This run uses the IHP SG13G2 PDK with a modified .lib file. The gates' delay, capacitance and power values were changed, so the results differ from those of the original IHP SG13G2. The other PDK files (.lef, .gds, wire RC) are unchanged.

## config.mk

```make
export PLATFORM = ihp-sg13g2
export DESIGN_NAME = pc_unit
export DESIGN_NICKNAME = d
export VERILOG_FILES = /design/src/rtl/pc_unit_pkg.sv /design/src/rtl/pc_unit_branch_cond.sv /design/src/rtl/pc_unit.sv
export SDC_FILE = /design/constraint.sdc
export NUM_CORES = 1
export LEC_CHECK = 0
export ABC_AREA = 1
export BUFFER_PORTS_ARGS = -buffer_cell sg13g2_buf_2
export CORE_ASPECT_RATIO = 0.8
export CORE_MARGIN = 25
export CORE_UTILIZATION = 53
export CTS_CLUSTER_DIAMETER = 150
export CTS_CLUSTER_SIZE = 6
export DETAILED_ROUTE_END_ITERATION = 8
export LIB_FILES = /design/modified/sg13g2_stdcell_typ_1p20V_25C.lib
export PLACE_DENSITY = 0.95
export SETUP_SLACK_MARGIN = 0.4
export SYNTH_ARGS = -nofsm -noshare
export SYNTH_HDL_FRONTEND = slang
export SYNTH_SLANG_ARGS = --single-unit
```

## constraint.sdc

```tcl
create_clock -name clk -period 4.14 [get_ports clk]
set_clock_uncertainty 0.2 [all_clocks]
set_input_delay 0.828 -clock clk [delete_from_list [all_inputs] [get_ports clk]]
set_output_delay 0.828 -clock clk [all_outputs]
set_load 0.05 [all_outputs]
```

## src/rtl/pc_unit_pkg.sv

```systemverilog
// Shared encodings for the program-counter unit: branch condition modes and next-PC sources.
package pc_unit_pkg;

    typedef enum logic [2:0] {
        COND_EQ     = 3'd0,
        COND_NE     = 3'd1,
        COND_GT     = 3'd2,
        COND_LT     = 3'd3,
        COND_GE     = 3'd4,
        COND_LE     = 3'd5,
        COND_ALWAYS = 3'd6,
        COND_NEVER  = 3'd7
    } cond_mode_e;

    typedef enum logic [1:0] {
        PCSRC_ALU    = 2'd0,
        PCSRC_ALUOUT = 2'd1,
        PCSRC_JUMP   = 2'd2,
        PCSRC_EXC    = 2'd3
    } pc_source_e;

endpackage

```

## src/rtl/pc_unit_branch_cond.sv

```systemverilog
// Branch condition evaluator: maps {zf, gf, cond_mode} to cond_true.
// Purely combinational; no backpressure.
module pc_unit_branch_cond
    import pc_unit_pkg::*;
(
    input  logic       zf,
    input  logic       gf,
    input  logic [2:0] cond_mode,
    output logic       cond_true
);

    always_comb begin
        cond_true = 1'b0;
        case (cond_mode)
            COND_EQ:     cond_true = zf;
            COND_NE:     cond_true = !zf;
            COND_GT:     cond_true = gf;
            COND_LT:     cond_true = !gf && !zf;
            COND_GE:     cond_true = gf || zf;
            COND_LE:     cond_true = !gf;
            COND_ALWAYS: cond_true = 1'b1;
            COND_NEVER:  cond_true = 1'b0;
            default:     cond_true = 1'b0;
        endcase
    end

endmodule

```

## src/rtl/pc_unit.sv

```systemverilog
// Program counter unit: flag register, branch condition, next-PC mux, alignment check, PC/EPC, branch counter.
// Latency 1 cycle for every registered output; no backpressure (loads are accepted or rejected in-cycle).
module pc_unit
    import pc_unit_pkg::*;
#(
    parameter int               WIDTH        = 32,
    parameter logic [WIDTH-1:0] RESET_VECTOR = '0,
    parameter logic [WIDTH-1:0] EXC_BASE     = 'h0000_0080,
    parameter int               CNT_WIDTH    = 16
) (
    input  logic                 clk,
    input  logic                 reset,
    input  logic                 alu_zero,
    input  logic                 alu_gt,
    input  logic                 flags_load,
    input  logic                 pc_write,
    input  logic                 pc_write_cond,
    input  logic [2:0]           cond_mode,
    input  logic [1:0]           pc_source,
    input  logic [WIDTH-1:0]     alu_result,
    input  logic [WIDTH-1:0]     aluout,
    input  logic [WIDTH-1:0]     jump_target,
    input  logic [1:0]           exc_code,
    input  logic                 epc_write,
    output logic [WIDTH-1:0]     pc,
    output logic [WIDTH-1:0]     epc,
    output logic                 pc_taken,
    output logic                 misaligned,
    output logic [CNT_WIDTH-1:0] branch_count
);

    logic             zf_q, gf_q;
    logic             zf, gf;
    logic             cond_true;
    logic             write_en;
    logic             is_exc;
    logic             reject;
    logic             accept;
    logic             cnt_inc;
    logic [WIDTH-1:0] exc_vec;
    logic [WIDTH-1:0] next_pc;

    // Bypass lets a compare and its dependent branch share one cycle.
    assign zf = flags_load ? alu_zero : zf_q;
    assign gf = flags_load ? alu_gt   : gf_q;

    pc_unit_branch_cond u_branch_cond (
        .zf        (zf),
        .gf        (gf),
        .cond_mode (cond_mode),
        .cond_true (cond_true)
    );

    assign write_en = pc_write || (pc_write_cond && cond_true);
    assign exc_vec  = EXC_BASE + {{(WIDTH-4){1'b0}}, exc_code, 2'b00};

    always_comb begin
        next_pc = alu_result;
        case (pc_source)
            PCSRC_ALU:    next_pc = alu_result;
            PCSRC_ALUOUT: next_pc = aluout;
            PCSRC_JUMP:   next_pc = jump_target;
            PCSRC_EXC:    next_pc = exc_vec;
            default:      next_pc = alu_result;
        endcase
    end

    // Exception vectors are trusted; every other target must be word aligned.
    assign is_exc  = (pc_source == PCSRC_EXC);
    assign reject  = write_en && (next_pc[1:0] != 2'b00) && !is_exc;
    assign accept  = write_en && !reject;
    assign cnt_inc = accept && pc_write_cond && !pc_write;

    always_ff @(posedge clk or negedge reset) begin
        if (!reset) begin
            zf_q         <= 1'b0;
            gf_q         <= 1'b0;
            pc           <= RESET_VECTOR;
            epc          <= '0;
            pc_taken     <= 1'b0;
            misaligned   <= 1'b0;
            branch_count <= '0;
        end else begin
            if (flags_load) begin
                zf_q <= alu_zero;
                gf_q <= alu_gt;
            end
            if (epc_write) begin
                epc <= pc;
            end
            pc_taken <= accept;
            if (accept) begin
                pc <= next_pc;
            end
            if (reject) begin
                misaligned <= 1'b1;
            end else if (accept && is_exc) begin
                misaligned <= 1'b0;
            end
            if (cnt_inc && (branch_count != {CNT_WIDTH{1'b1}})) begin
                branch_count <= branch_count + {{(CNT_WIDTH-1){1'b0}}, 1'b1};
            end
        end
    end

endmodule

```

## ihp-sg13g2_excerpts/config.mk

```make
# From ihp-sg13g2/config.mk (excerpt)
# The design's config.mk overrides what is set with ?=.
export DONT_USE_CELLS += \
sg13g2_lgcp_1 \
sg13g2_sighold \
sg13g2_slgcp_1 \
sg13g2_dfrbp_2
export CORE_MARGIN ?= 17.5
export PLACE_DENSITY ?= 0.65
export MIN_ROUTING_LAYER    ?= Metal2
export MAX_ROUTING_LAYER    ?= Metal5
```

## ihp-sg13g2_excerpts/tech.lef

```lef
# From ihp-sg13g2/lef/sg13g2_tech.lef (excerpt)
LAYER Metal1
  TYPE ROUTING ;
  DIRECTION HORIZONTAL ;
  PITCH 0.42 ;
  WIDTH 0.16 ;
END Metal1
LAYER Metal2
  TYPE ROUTING ;
  DIRECTION VERTICAL ;
  PITCH 0.48 ;
  WIDTH 0.20 ;
END Metal2
LAYER Metal3
  TYPE ROUTING ;
  DIRECTION HORIZONTAL ;
  PITCH 0.42 ;
  WIDTH 0.20 ;
END Metal3
LAYER Metal4
  TYPE ROUTING ;
  DIRECTION VERTICAL ;
  PITCH 0.48 ;
  WIDTH 0.20 ;
END Metal4
LAYER Metal5
  TYPE ROUTING ;
  DIRECTION HORIZONTAL ;
  PITCH 0.42 ;
  WIDTH 0.20 ;
END Metal5
# From ihp-sg13g2/lef/sg13g2_stdcell.lef (excerpt)
SITE CoreSite
  CLASS CORE ;
  SIZE 0.48 BY 3.78 ;
END CoreSite
```

## ihp-sg13g2_excerpts/setRC.tcl

```tcl
# From ihp-sg13g2/setRC.tcl (excerpt)
# kohm/um and pF/um, for estimates until the routed wires are extracted.
set_layer_rc -layer Metal2 -resistance 2.53519E-03 -capacitance 1.69121E-04
set_layer_rc -layer Metal3 -resistance 1.54329E-03 -capacitance 1.82832E-04
set_layer_rc -layer Metal4 -resistance 6.31424E-04 -capacitance 1.66454E-04
set_layer_rc -layer Metal5 -resistance 6.84051E-04 -capacitance 8.57431E-05
set_wire_rc -signal -resistance 2.07259E-03 -capacitance 1.73072E-04
set_wire_rc -clock -resistance 2.48603E-03 -capacitance 1.44812E-04
```

## ihp-sg13g2_excerpts/modified/cells.lib

```liberty
/* modified .lib (not the original values) */
/* An excerpt, not the whole library; the values are the modified ones that the flow read. It holds,
   for a selection of cell families, the type with the most total area after synthesis. Some cells
   of the worst setup path after synthesis are included. Delay tables are given for some arcs of
   that path, cut to the rows and columns near its slews and loads. Where several tables fit an
   arc's edges, the slowest sets its delay; tables that set no delay on this path are left out. The
   other tables are samples, cut to their first index points. Everything else is left out. */
/* /design/modified/sg13g2_stdcell_typ_1p20V_25C.lib (modified) */
library (sg13g2_stdcell_typ_1p20V_25C) {
  delay_model : table_lookup;
  capacitive_load_unit (1,pf);
  leakage_power_unit : "1pW";
  time_unit : "1ns";
  voltage_unit : "1V";
  nom_voltage : 1.2;
  power_lut_template (POWER_7x7ds1) {
    variable_1 : input_transition_time;
    variable_2 : total_output_net_capacitance;
  }
  lu_table_template (TIMING_DELAY_7x7ds1) {
    variable_1 : input_net_transition;
    variable_2 : total_output_net_capacitance;
  }
  power_lut_template (passive_POWER_7x1ds1) {
    variable_1 : input_transition_time;
  }
  cell (sg13g2_a21oi_1) {
    area : 9.072;
    cell_leakage_power : 49.2251;
    pin (Y) {
      direction : "output";
      function : "!((A1*A2)+B1)";
      timing () {
        related_pin : "A1";
        timing_sense : negative_unate;
        timing_type : combinational;
        cell_rise (TIMING_DELAY_7x7ds1) {
          index_1 ("0.0186, 0.0966");
          index_2 ("0.001, 0.0234, 0.039");
          values ( \
            "0.055354, 0.21087, 0.317108", \
            "0.0857244, 0.249171, 0.35591" \
          );
        }
      }
    }
    pin (A1) {
      direction : "input";
      capacitance : 0.00334545;
    }
    pin (A2) {
      direction : "input";
      capacitance : 0.00338493;
    }
    pin (B1) {
      direction : "input";
      capacitance : 0.0031949;
    }
  }
  cell (sg13g2_buf_1) {
    area : 7.2576;
    cell_leakage_power : 62.8807;
    pin (X) {
      direction : "output";
      function : "A";
      timing () {
        related_pin : "A";
        timing_sense : positive_unate;
        timing_type : combinational;
        cell_rise (TIMING_DELAY_7x7ds1) {
          index_1 ("0.0186, 0.0966");
          index_2 ("0.001, 0.0234, 0.039");
          values ( \
            "0.0492039, 0.114162, 0.157302", \
            "0.0821446, 0.147736, 0.190946" \
          );
        }
      }
    }
    pin (A) {
      direction : "input";
      capacitance : 0.00212759;
    }
  }
  cell (sg13g2_dfrbpq_1) {
    area : 48.9888;
    cell_leakage_power : 183.786;
    pin (Q) {
      direction : "output";
      function : "IQ";
      timing () {
        related_pin : "CLK";
        timing_sense : non_unate;
        timing_type : rising_edge;
        cell_rise (TIMING_DELAY_7x7ds1) {
          index_1 ("0.0186, 0.0966");
          index_2 ("0.001, 0.0234");
          values ( \
            "0.106292, 0.150658", \
            "0.13184, 0.176597" \
          );
        }
      }
    }
    pin (CLK) {
      direction : "input";
      capacitance : 0.00310204;
      internal_power () {
        rise_power (passive_POWER_7x1ds1) {
          index_1 ("0.0186, 0.0966");
          values ( \
            "0.0167911, 0.016204" \
          );
        }
      }
    }
    pin (D) {
      direction : "input";
      capacitance : 0.00158997;
    }
    pin (RESET_B) {
      direction : "input";
      capacitance : 0.00569706;
    }
    ff (IQ,IQN) {
      clear : "RESET_B'";
      clocked_on : "CLK";
      next_state : "D";
    }
  }
  cell (sg13g2_inv_1) {
    area : 5.4432;
    cell_leakage_power : 40.9521;
    pin (Y) {
      direction : "output";
      function : "!(A)";
      timing () {
        related_pin : "A";
        timing_sense : negative_unate;
        timing_type : combinational;
        cell_fall (TIMING_DELAY_7x7ds1) {
          index_1 ("0.0186, 0.0966");
          index_2 ("0.001, 0.0234, 0.039");
          values ( \
            "0.0184919, 0.0670978, 0.0991454", \
            "0.0369063, 0.109601, 0.144598" \
          );
        }
      }
    }
    pin (A) {
      direction : "input";
      capacitance : 0.00283878;
    }
  }
  cell (sg13g2_inv_2) {
    area : 7.2576;
    pin (Y) {
      direction : "output";
      function : "!(A)";
      timing () {
        related_pin : "A";
        timing_sense : negative_unate;
        timing_type : combinational;
        cell_rise (TIMING_DELAY_7x7ds1) {
          index_1 ("0.0966, 0.174");
          index_2 ("0.001, 0.0468");
          values ( \
            "0.0313071, 0.117846", \
            "0.0384336, 0.148898" \
          );
        }
      }
    }
    pin (A) {
      direction : "input";
      capacitance : 0.00561813;
    }
  }
  cell (sg13g2_mux2_1) {
    area : 18.144;
    cell_leakage_power : 155.194;
    pin (X) {
      direction : "output";
      function : "(!S*A0)+(S*A1)";
      timing () {
        related_pin : "A0";
        timing_sense : positive_unate;
        timing_type : combinational;
        cell_rise (TIMING_DELAY_7x7ds1) {
          index_1 ("0.0186, 0.0966, 0.174");
          index_2 ("0.001, 0.0234");
          values ( \
            "0.068431, 0.1296", \
            "0.0991918, 0.160649", \
            "0.120124, 0.182355" \
          );
        }
      }
      internal_power () {
        related_pin : "S";
        rise_power (POWER_7x7ds1) {
          index_1 ("0.0186, 0.0966");
          index_2 ("0.001, 0.0234, 0.039");
          values ( \
            "0.0109829, 0.0114434, 0.0114767", \
            "0.0108724, 0.0113095, 0.0113802" \
          );
        }
      }
    }
    pin (A0) {
      direction : "input";
      capacitance : 0.00225225;
    }
    pin (A1) {
      direction : "input";
      capacitance : 0.00233653;
    }
    pin (S) {
      direction : "input";
      capacitance : 0.00409075;
    }
  }
  cell (sg13g2_nand2_1) {
    area : 7.2576;
    cell_leakage_power : 54.4346;
    pin (Y) {
      direction : "output";
      function : "!(A*B)";
      internal_power () {
        related_pin : "B";
        rise_power (POWER_7x7ds1) {
          index_1 ("0.0186, 0.0966");
          index_2 ("0.001, 0.0234");
          values ( \
            "0.00197569, 0.00212513", \
            "0.00182118, 0.00198725" \
          );
        }
      }
    }
    pin (A) {
      direction : "input";
      capacitance : 0.0026262;
    }
    pin (B) {
      direction : "input";
      capacitance : 0.00271009;
    }
  }
  cell (sg13g2_nand2_2) {
    area : 10.8864;
    pin (Y) {
      direction : "output";
      function : "!(A*B)";
      timing () {
        related_pin : "B";
        timing_sense : negative_unate;
        timing_type : combinational;
        cell_rise (TIMING_DELAY_7x7ds1) {
          index_1 ("0.0186, 0.0966");
          index_2 ("0.001, 0.0468, 0.078");
          values ( \
            "0.0177211, 0.0650338, 0.0963245", \
            "0.0351163, 0.0961229, 0.128369" \
          );
        }
      }
    }
    pin (A) {
      direction : "input";
      capacitance : 0.00508837;
    }
    pin (B) {
      direction : "input";
      capacitance : 0.00519895;
    }
  }
  cell (sg13g2_nand4_1) {
    area : 10.8864;
    pin (Y) {
      direction : "output";
      function : "!(A*B*C*D)";
      timing () {
        related_pin : "D";
        timing_sense : negative_unate;
        timing_type : combinational;
        cell_fall (TIMING_DELAY_7x7ds1) {
          index_1 ("0.0186, 0.0966");
          index_2 ("0.001, 0.0234, 0.039");
          values ( \
            "0.0597285, 0.187841, 0.276076", \
            "0.0783317, 0.208789, 0.297284" \
          );
        }
      }
    }
    pin (A) {
      direction : "input";
      capacitance : 0.00261264;
    }
    pin (B) {
      direction : "input";
      capacitance : 0.00273941;
    }
    pin (C) {
      direction : "input";
      capacitance : 0.00275645;
    }
    pin (D) {
      direction : "input";
      capacitance : 0.0027294;
    }
  }
  cell (sg13g2_nor2_1) {
    area : 7.2576;
    cell_leakage_power : 58.0465;
    pin (Y) {
      direction : "output";
      function : "!(A+B)";
      timing () {
        related_pin : "A";
        timing_sense : negative_unate;
        timing_type : combinational;
        cell_rise (TIMING_DELAY_7x7ds1) {
          index_1 ("0.0186, 0.0966");
          index_2 ("0.001, 0.0234, 0.039");
          values ( \
            "0.0406895, 0.167729, 0.254815", \
            "0.0636423, 0.197919, 0.285297" \
          );
        }
      }
    }
    pin (A) {
      direction : "input";
      capacitance : 0.003588;
    }
    pin (B) {
      direction : "input";
      capacitance : 0.00344449;
    }
  }
  cell (sg13g2_o21ai_1) {
    area : 9.072;
    cell_leakage_power : 67.1192;
    pin (Y) {
      direction : "output";
      function : "!((A1+A2)*B1)";
      timing () {
        related_pin : "B1";
        timing_sense : negative_unate;
        timing_type : combinational;
        when : "(!A1 * A2)";
        cell_rise (TIMING_DELAY_7x7ds1) {
          index_1 ("0.0186, 0.0966");
          index_2 ("0.001, 0.0234");
          values ( \
            "0.0178237, 0.0706268", \
            "0.0339946, 0.100134" \
          );
        }
      }
    }
    pin (A1) {
      direction : "input";
      capacitance : 0.00350641;
    }
    pin (A2) {
      direction : "input";
      capacitance : 0.00347422;
    }
    pin (B1) {
      direction : "input";
      capacitance : 0.00333802;
    }
  }
  cell (sg13g2_or2_1) {
    area : 9.072;
    cell_leakage_power : 56.2985;
    pin (X) {
      direction : "output";
      function : "(A+B)";
      timing () {
        related_pin : "A";
        timing_sense : positive_unate;
        timing_type : combinational;
        cell_rise (TIMING_DELAY_7x7ds1) {
          index_1 ("0.0186, 0.0966, 0.174");
          index_2 ("0.001, 0.0234, 0.039");
          values ( \
            "0.0360747, 0.0782982, 0.106095", \
            "0.0598595, 0.102418, 0.130249", \
            "0.0751981, 0.118313, 0.146118" \
          );
        }
      }
    }
    pin (A) {
      direction : "input";
      capacitance : 0.00254281;
    }
    pin (B) {
      direction : "input";
      capacitance : 0.00236603;
    }
  }
  cell (sg13g2_xnor2_1) {
    area : 14.5152;
    cell_leakage_power : 91.5405;
    pin (Y) {
      direction : "output";
      function : "!(A^B)";
      timing () {
        related_pin : "A";
        timing_sense : non_unate;
        timing_type : combinational;
        cell_rise (TIMING_DELAY_7x7ds1) {
          index_1 ("0.0186, 0.0966");
          index_2 ("0.001, 0.0234");
          values ( \
            "0.0565719, 0.193872", \
            "0.0852153, 0.227326" \
          );
        }
      }
    }
    pin (A) {
      direction : "input";
      capacitance : 0.00489096;
    }
    pin (B) {
      direction : "input";
      capacitance : 0.00442683;
    }
  }
}
```

The following results are with the modified .lib, not the original.
==> Word-level counts from Yosys, hierarchy flattened <==
Cells that the tools add are included.
{ "word_totals": {"wordCells": 46, "rom_bits": 0, "reg_bits": 84, "mem_bits_rw": 0, "out_inout_bits": 82, "memories": 0, "latch_bits": 0} }
{ "classes": {"n_eq_ne": 11, "shifts": 0, "n_bitwise": 0, "div": 0, "n_mul": 0, "mux": 6, "n_addsub": 2, "n_reduce_logical": 20, "n_lt_le_gt_ge": 0} }
{ "op_table": {"columns": ["operator", "count"], "rows": [
  ["$pmux 32 s4", 1],
  ["$add 16x1->16 const B", 1],
  ["$ne 16x16->1 const B", 1],
  ["$eq 3x3->1 const B", 4],
  ["$add 8x4->9 const A", 1],
  ["$logic_and 1x1->1", 9],
  ["$pmux 1 s8", 1],
  ["$eq 3x2->1 const B", 2],
  ["$logic_not 1->1", 5],
  ["$eq 2x2->1 const B", 2],
  ["$mux 1", 4],
  ["$reduce_bool 2->1", 2],
  ["$eq 3x1->1 const B", 1],
  ["$logic_not 3->1", 1],
  ["$eq 2x1->1 const B", 1],
  ["$logic_not 2->1", 1],
  ["$logic_or 1x1->1", 2]
]} }

==> Logic depth before layout (Yosys ltp) <==
{ "depth": {"depth_word": 13, "ltp_mapped": 14} }

==> Cells and area by module <==
Synthesis repeated with hierarchy kept, for this count alone.
{ "hier_totals": {"cells_unflattened": 423, "area_unflattened_um2": 7469.9} }
{ "by_module_without_submodules": {"columns": ["mod", "cells_per_inst", "area_each_um2", "seq_area_each_um2", "n_inst"], "rows": [
  ["pc_unit", 407, 7353.8, 4115.1, 1],
  ["pc_unit_branch_cond", 16, 116.1, 0.0, 1]
]} }

==> Worst setup path after synthesis <==
OpenSTA, ideal clock, no wires.
{ "synth_timing": {"kind": "input -> register", "startpoint": "in pc_source[1]", "endpoint": "reg branch_count[10]", "cell_stages": 11, "arrival_ns": 1.621, "required_ns": 3.862, "slack_ns": 2.241, "path_buffers": 2, "path_cell_list": "buf_1 nand2b_1 inv_1 o21ai_1 nand3_1 inv_1 nand4_1 inv_2 buf_1 nand3_1 nand2_2"} }
{ "synth_between": {"elab_chain_len": 10, "elab_cells_between_ends": 14} }
{ "synth_rtl": {"columns": ["item", "line", "text"], "rows": [
  ["start: declaration", "pc_unit.sv:19", "input logic [1:0] pc_source,"],
  ["$eq 2x2->1, or another cell as far along", "pc_unit.sv:59, pc_unit.sv:69", null],
  ["$pmux 32 s4", "pc_unit.sv:59", "case (pc_source)"],
  ["$reduce_bool 2->1", "pc_unit.sv:70", "assign reject = write_en && (next_pc[1:0] != 2'b00) && !is_exc;"],
  ["$logic_and 1x1->1", "pc_unit.sv:70", null],
  ["$logic_and 1x1->1 (*)", "pc_unit.sv:70", null],
  ["$logic_not 1->1 (*)", "pc_unit.sv:71", "assign accept = write_en && !reject;"],
  ["$logic_and 1x1->1 (*)", "pc_unit.sv:71", null],
  ["$logic_and 1x1->1 (*) (2 in a row)", "pc_unit.sv:72", "assign cnt_inc = accept && pc_write_cond && !pc_write;"],
  ["$logic_and 1x1->1 (*)", "pc_unit.sv:100", "if (cnt_inc && (branch_count != {CNT_WIDTH{1'b1}})) begin"],
  ["end signal: assignment", "pc_unit.sv:101", "branch_count <= branch_count + {{(CNT_WIDTH-1){1'b0}}, 1'b1};"],
  ["end: declaration", "pc_unit.sv:29", "output logic [CNT_WIDTH-1:0] branch_count"]
]} }
Every way passes the cells marked *; elsewhere a longest branch is shown, timed or not.
A chain may end at the register's enable or synchronous reset.

==> Final worst setup path <==
{ "layout_timing": {"startpoint": "in flags_load", "endpoint": "reg pc[26]"} }
{ "layout_between": {"elab_chain_len": 10, "elab_cells_between_ends": 13} }
{ "layout_rtl": {"columns": ["item", "line", "text"], "rows": [
  ["start: declaration", "pc_unit.sv:15", "input logic flags_load,"],
  ["$mux 1 (*)", null, null],
  ["named net gf", "pc_unit.sv:33", "logic zf, gf;"],
  ["$logic_not 1->1", "pc_unit_branch_cond.sv:18, pc_unit_branch_cond.sv:20", null],
  ["$logic_and 1x1->1", "pc_unit_branch_cond.sv:18", "COND_LT: cond_true = !gf && !zf;"],
  ["$pmux 1 s8 (*)", "pc_unit_branch_cond.sv:14", "case (cond_mode)"],
  ["$logic_and 1x1->1 (*)", "pc_unit.sv:54", "assign write_en = pc_write || (pc_write_cond && cond_true);"],
  ["$logic_or 1x1->1 (*)", "pc_unit.sv:54", null],
  ["$logic_and 1x1->1 (2 in a row)", "pc_unit.sv:70", null],
  ["$logic_not 1->1", "pc_unit.sv:71", null],
  ["$logic_and 1x1->1 (*)", "pc_unit.sv:71", null],
  ["end signal: assignment", "pc_unit.sv:93", "pc <= next_pc;"],
  ["end: declaration", "pc_unit.sv:25", "output logic [WIDTH-1:0] pc,"]
]} }
Mark *: on every way through the listed nets, which the timed path passes. The rest lies on a longest branch.

==> The excerpt's cells in the synthesized netlist <==
{ "synth_cells_by_type": {"columns": ["lib_cell", "count", "total_area_um2"], "rows": [
  ["dfrbpq_1", 84, 4115.1],
  ["mux2_1", 56, 1016.1],
  ["nand2_1", 117, 849.1],
  ["nand2_2", 21, 228.6],
  ["buf_1", 18, 130.6],
  ["inv_1", 22, 119.8],
  ["o21ai_1", 12, 108.9],
  ["xnor2_1", 7, 101.6],
  ["nand4_1", 9, 98.0],
  ["nor2_1", 6, 43.5],
  ["a21oi_1", 3, 27.2],
  ["or2_1", 1, 9.1],
  ["inv_2", 1, 7.3],
  ["other types (9)", 72, 736.6],
  ["total", 429, 7591.4]
]} }

==> Cell delays on the worst setup path before layout <==
OpenSTA, ideal clock, no wires.
{ "synth_path_start": {"kind": "input -> register", "port_arrival_ns": 0.8280} }
{ "synth_arcs": {"columns": ["lib_cell", "pins", "edge_in_out", "input_transition_ns", "fanout", "load_pF", "cell_delay_ns", "out_arrival_ns"], "rows": [
  ["buf_1", "A to X", "rise to rise", 0.0000, 8, 0.0229, 0.1047, 0.9327],
  ["nand2b_1", "A_N to Y", "rise to rise", 0.1005, 1, 0.0029, 0.0663, 0.9990],
  ["inv_1", "A to Y", "rise to fall", 0.0260, 3, 0.0074, 0.0349, 1.0338],
  ["o21ai_1", "B1 to Y", "fall to rise", 0.0282, 1, 0.0028, 0.0243, 1.0581],
  ["nand3_1", "B to Y", "rise to fall", 0.0432, 1, 0.0028, 0.0522, 1.1104],
  ["inv_1", "A to Y", "fall to rise", 0.0375, 3, 0.0093, 0.0477, 1.1580],
  ["nand4_1", "D to Y", "rise to fall", 0.0454, 3, 0.0125, 0.1323, 1.2903],
  ["inv_2", "A to Y", "fall to rise", 0.1232, 7, 0.0217, 0.0766, 1.3669],
  ["buf_1", "A to X", "rise to rise", 0.0632, 10, 0.0284, 0.1471, 1.5140],
  ["nand3_1", "B to Y", "rise to fall", 0.1225, 1, 0.0050, 0.0802, 1.5942],
  ["nand2_2", "B to Y", "fall to rise", 0.0552, 1, 0.0016, 0.0266, 1.6208]
]} }
{ "synth_capture": {"arrival_ns": 1.6208, "required_ns": 3.8620, "slack_ns": 2.2412} }

The following results are with the modified .lib, not the original.
==> impl_metrics.ini <==
[setup_path]
cp_cell_sequence = buf_2 -> o21ai_1 -> nand2_1 -> nand2_1 -> nand2b_1 -> nand2_1 -> nand2_1 -> inv_1 -> o21ai_1 -> nand2_1 -> buf_1 -> buf_1 -> buf_1 -> mux2_1
arrival_ns = 2.22
crit_family = buffers and inverters
critPathBufInv = 5
path_max_fanout = 8
slowest_stage = buf_1
worstPathRequired_ns = 4.18
reg2reg_depth = 11
rr_startpoint = branch_count[0]
cp_common_cell = nand2_1
slowest_delay_ns = 0.23
worstSetupEndpointType = flop
rrSetupSlack_ns = 2.32
start_kind = primary input
path_class = primary input to flop
r2r-end = branch_count[2]

[timing]
fmax_mhz = 458
finalCritPeriodShare_pct = 52.7
fin_setup_tns_ns = 0
slew_viol_final = 0
tightest_slew_ns = 0.279
final-setup-viol-count = 0
max_slew_margin_pct = 88.9
hold_violations = 0
rsz0062_at_grt = false
drv_fanout = 1
fin_ws_ns = 1.96
fin_crit_ns = 2.18

[yosys]
yosys_warnings = 1
ys_ff_latch = 84
syn_area_um2 = 7590
yosysSeqAreaShare_pct = 54.2
syn_inst = 429
dominantRegCellSynth = dfrbpq_1
synth.distinct_cells = 22
syn_avg_cell_area_um2 = 17.7
syn_nets = 540

[layout]
fillers = 570
final_area_um2 = 9980
finalNetCount = 768
utilization_pct = 73.5
insertedDiodeCount = 0
layout-drive-gt1-share_pct = 36.9
area_delta_synth_final_pct = 31.4

[grt]
antenna_found_initial = 0
grt_pass1_vias = 3974
grt.overflow.total = 0
grt_pass1_wl_um = 31000
gr-usage-all-layers_pct = 9.91
grt_max_degree = 17

[cts]
cts_buffers = 17
h-tree-depth = 4
clock_latency_ns = 0.32
cts.sinks = 84
cts_tree = done
cts_buffer_depth = 2
cts_root_buf = buf_4
clkSlewWorstSetupHoldPaths_ns = 0.03

[die]
ios = 193
initial_core_util_pct = 55.9
num_rows = 27
core-area_um2 = 13600
num_tap_cells = 0
die_area_um2 = 28900
die_h_um = 157
die_w_um = 184

[drt]
dr_total_vias = 3962
vias_per_cell = 5.94
wirelength_um = 21200
ant_nets = 0
drt_iter0_drc = 340
wl_per_cell_um = 31.8
dr.pass1.iters = 5
drc = 0

[run_status]
failed_checks = max-fanout violations
status = finished with violations

[placed_design]
numPortBuffers = 192
gp_congestion = 0.614
post-place-ws_ns = 1.67
hpwl_um = 17300
post_dp_cell_area_um2 = 9390

[hold_path]
hold_end = pc[0]
hp-start = pc[0]
min_path_cells = 2
hold_path.class = flop to flop

[pwr]
power_density_nw_per_um2 = 333
irDropWorstVdd_mv = 10.3
total_power_mw = 3.32
cellLeakagePower_nw = 145

[job]
max_cap_violations = 0
==> logic make-up after synthesis <==
family	count (synthesis)	share of synthesized area [%]
mux	56	13.4
flops	84	54.2
compound gates	15	1.79
buf+inv	45	4.49
xor+xnor	11	2.10
simple gates	218	24.0
==> area by class of cell <==
| class | count | area, µm² | area share [%] |
|---|---|---|---|
| clock buffer | 29 | 566 | 5.67 |
| inverter | 23 | 127 | 1.27 |
| multi-input combinational | 300 | 3140 | 31.4 |
| sequential | 84 | 4120 | 41.2 |
| timing repair buffer | 231 | 2030 | 20.4 |
==> state kept, by name, summed over array words and instances, names as in the netlist <==
register      flops
epc              32
gf_q              1
branch_count     16
zf_q              1
pc_taken          1
misaligned        1
pc               32
==> tightest hold or removal path: stages (launching register included) <==
cell,delay [ns]
dfrbpq_1,0.13
nand2_1,0.03
inv_1,0.02
==> routing by layer <==
metal   up-vias  track usage (%)  wire length [µm]
Metal5        -                0                 0
Metal4        0            0.967              1040
Metal2     1880             27.0             11800
Metal3      139             13.5              8310
Metal1     1943                -                 -
==> report_power, final <==
part	switching [mW]	internal, mW
logic	0.408	0.231
clock network	0.233	0.410
registers	0.0668	1.97
total	0.707	2.61
==> cells in the final DEF (no fill, tap or decap) <==
master and count:
nor2_1 6, nand3b_1 1, or2_1 1, nand2_2 21, a21oi_1 3, mux2_1 56, nand2_1 117, inv_2 1
inv_1 22, nand3_1 49, buf_2 192, nand2b_1 10, nor2b_1 1, buf_1 38, xor2_1 4, dfrbpq_1 84
dlygate4sd3_1 1, xnor2_1 7, o21ai_1 12, nand4_1 9, nor2b_2 3, buf_8 16, buf_4 13
==> repair_timing <==
action | CTS | global route
hold endpoints to repair | 1 | 0
setup buffers | 0 | 0
hold buffers | 1 | 0
gates resized for setup | 0 | 0
==> synth_stat cells, types with 2 or more instances <==
library cell | number | area (µm²)
xor2_1 | 4 | 58.1
nand2b_1 | 10 | 90.7
inv_1 | 22 | 120
buf_4 | 2 | 29.0
nand4_1 | 9 | 98.0
a21oi_1 | 3 | 27.2
nand3_1 | 49 | 445
mux2_1 | 56 | 1020
nand2_1 | 117 | 849
dfrbpq_1 | 84 | 4120
xnor2_1 | 7 | 102
nand2_2 | 21 | 229
buf_1 | 18 | 131
nor2_1 | 6 | 43.5
o21ai_1 | 12 | 109
nor2b_2 | 3 | 38.1
==> per-stage QoR <==
step	instances	hold slack [ns]
6_report	667	0.00244
3_5_place_dp	637	-0.0103
4_1_cts	667	0.00553
3_3_place_gp	637	-0.00986
2_1_floorplan	429	0.00224
5_1_grt	667	0.0204
==> worst max path at each step <==
stage	from	endpoint	slack [ns]	cells after the start
floorplan	pc_source[1]	branch_count[10]	2.24	11
global placement	flags_load	pc[30]	1.77	14
detailed placement	flags_load	pc[26]	1.67	14
CTS	flags_load	pc[29]	1.99	14
global route	flags_load	pc[29]	1.82	14
finish	flags_load	pc[26]	1.96	14
Note: power is estimated with default switching activity, not from simulation.
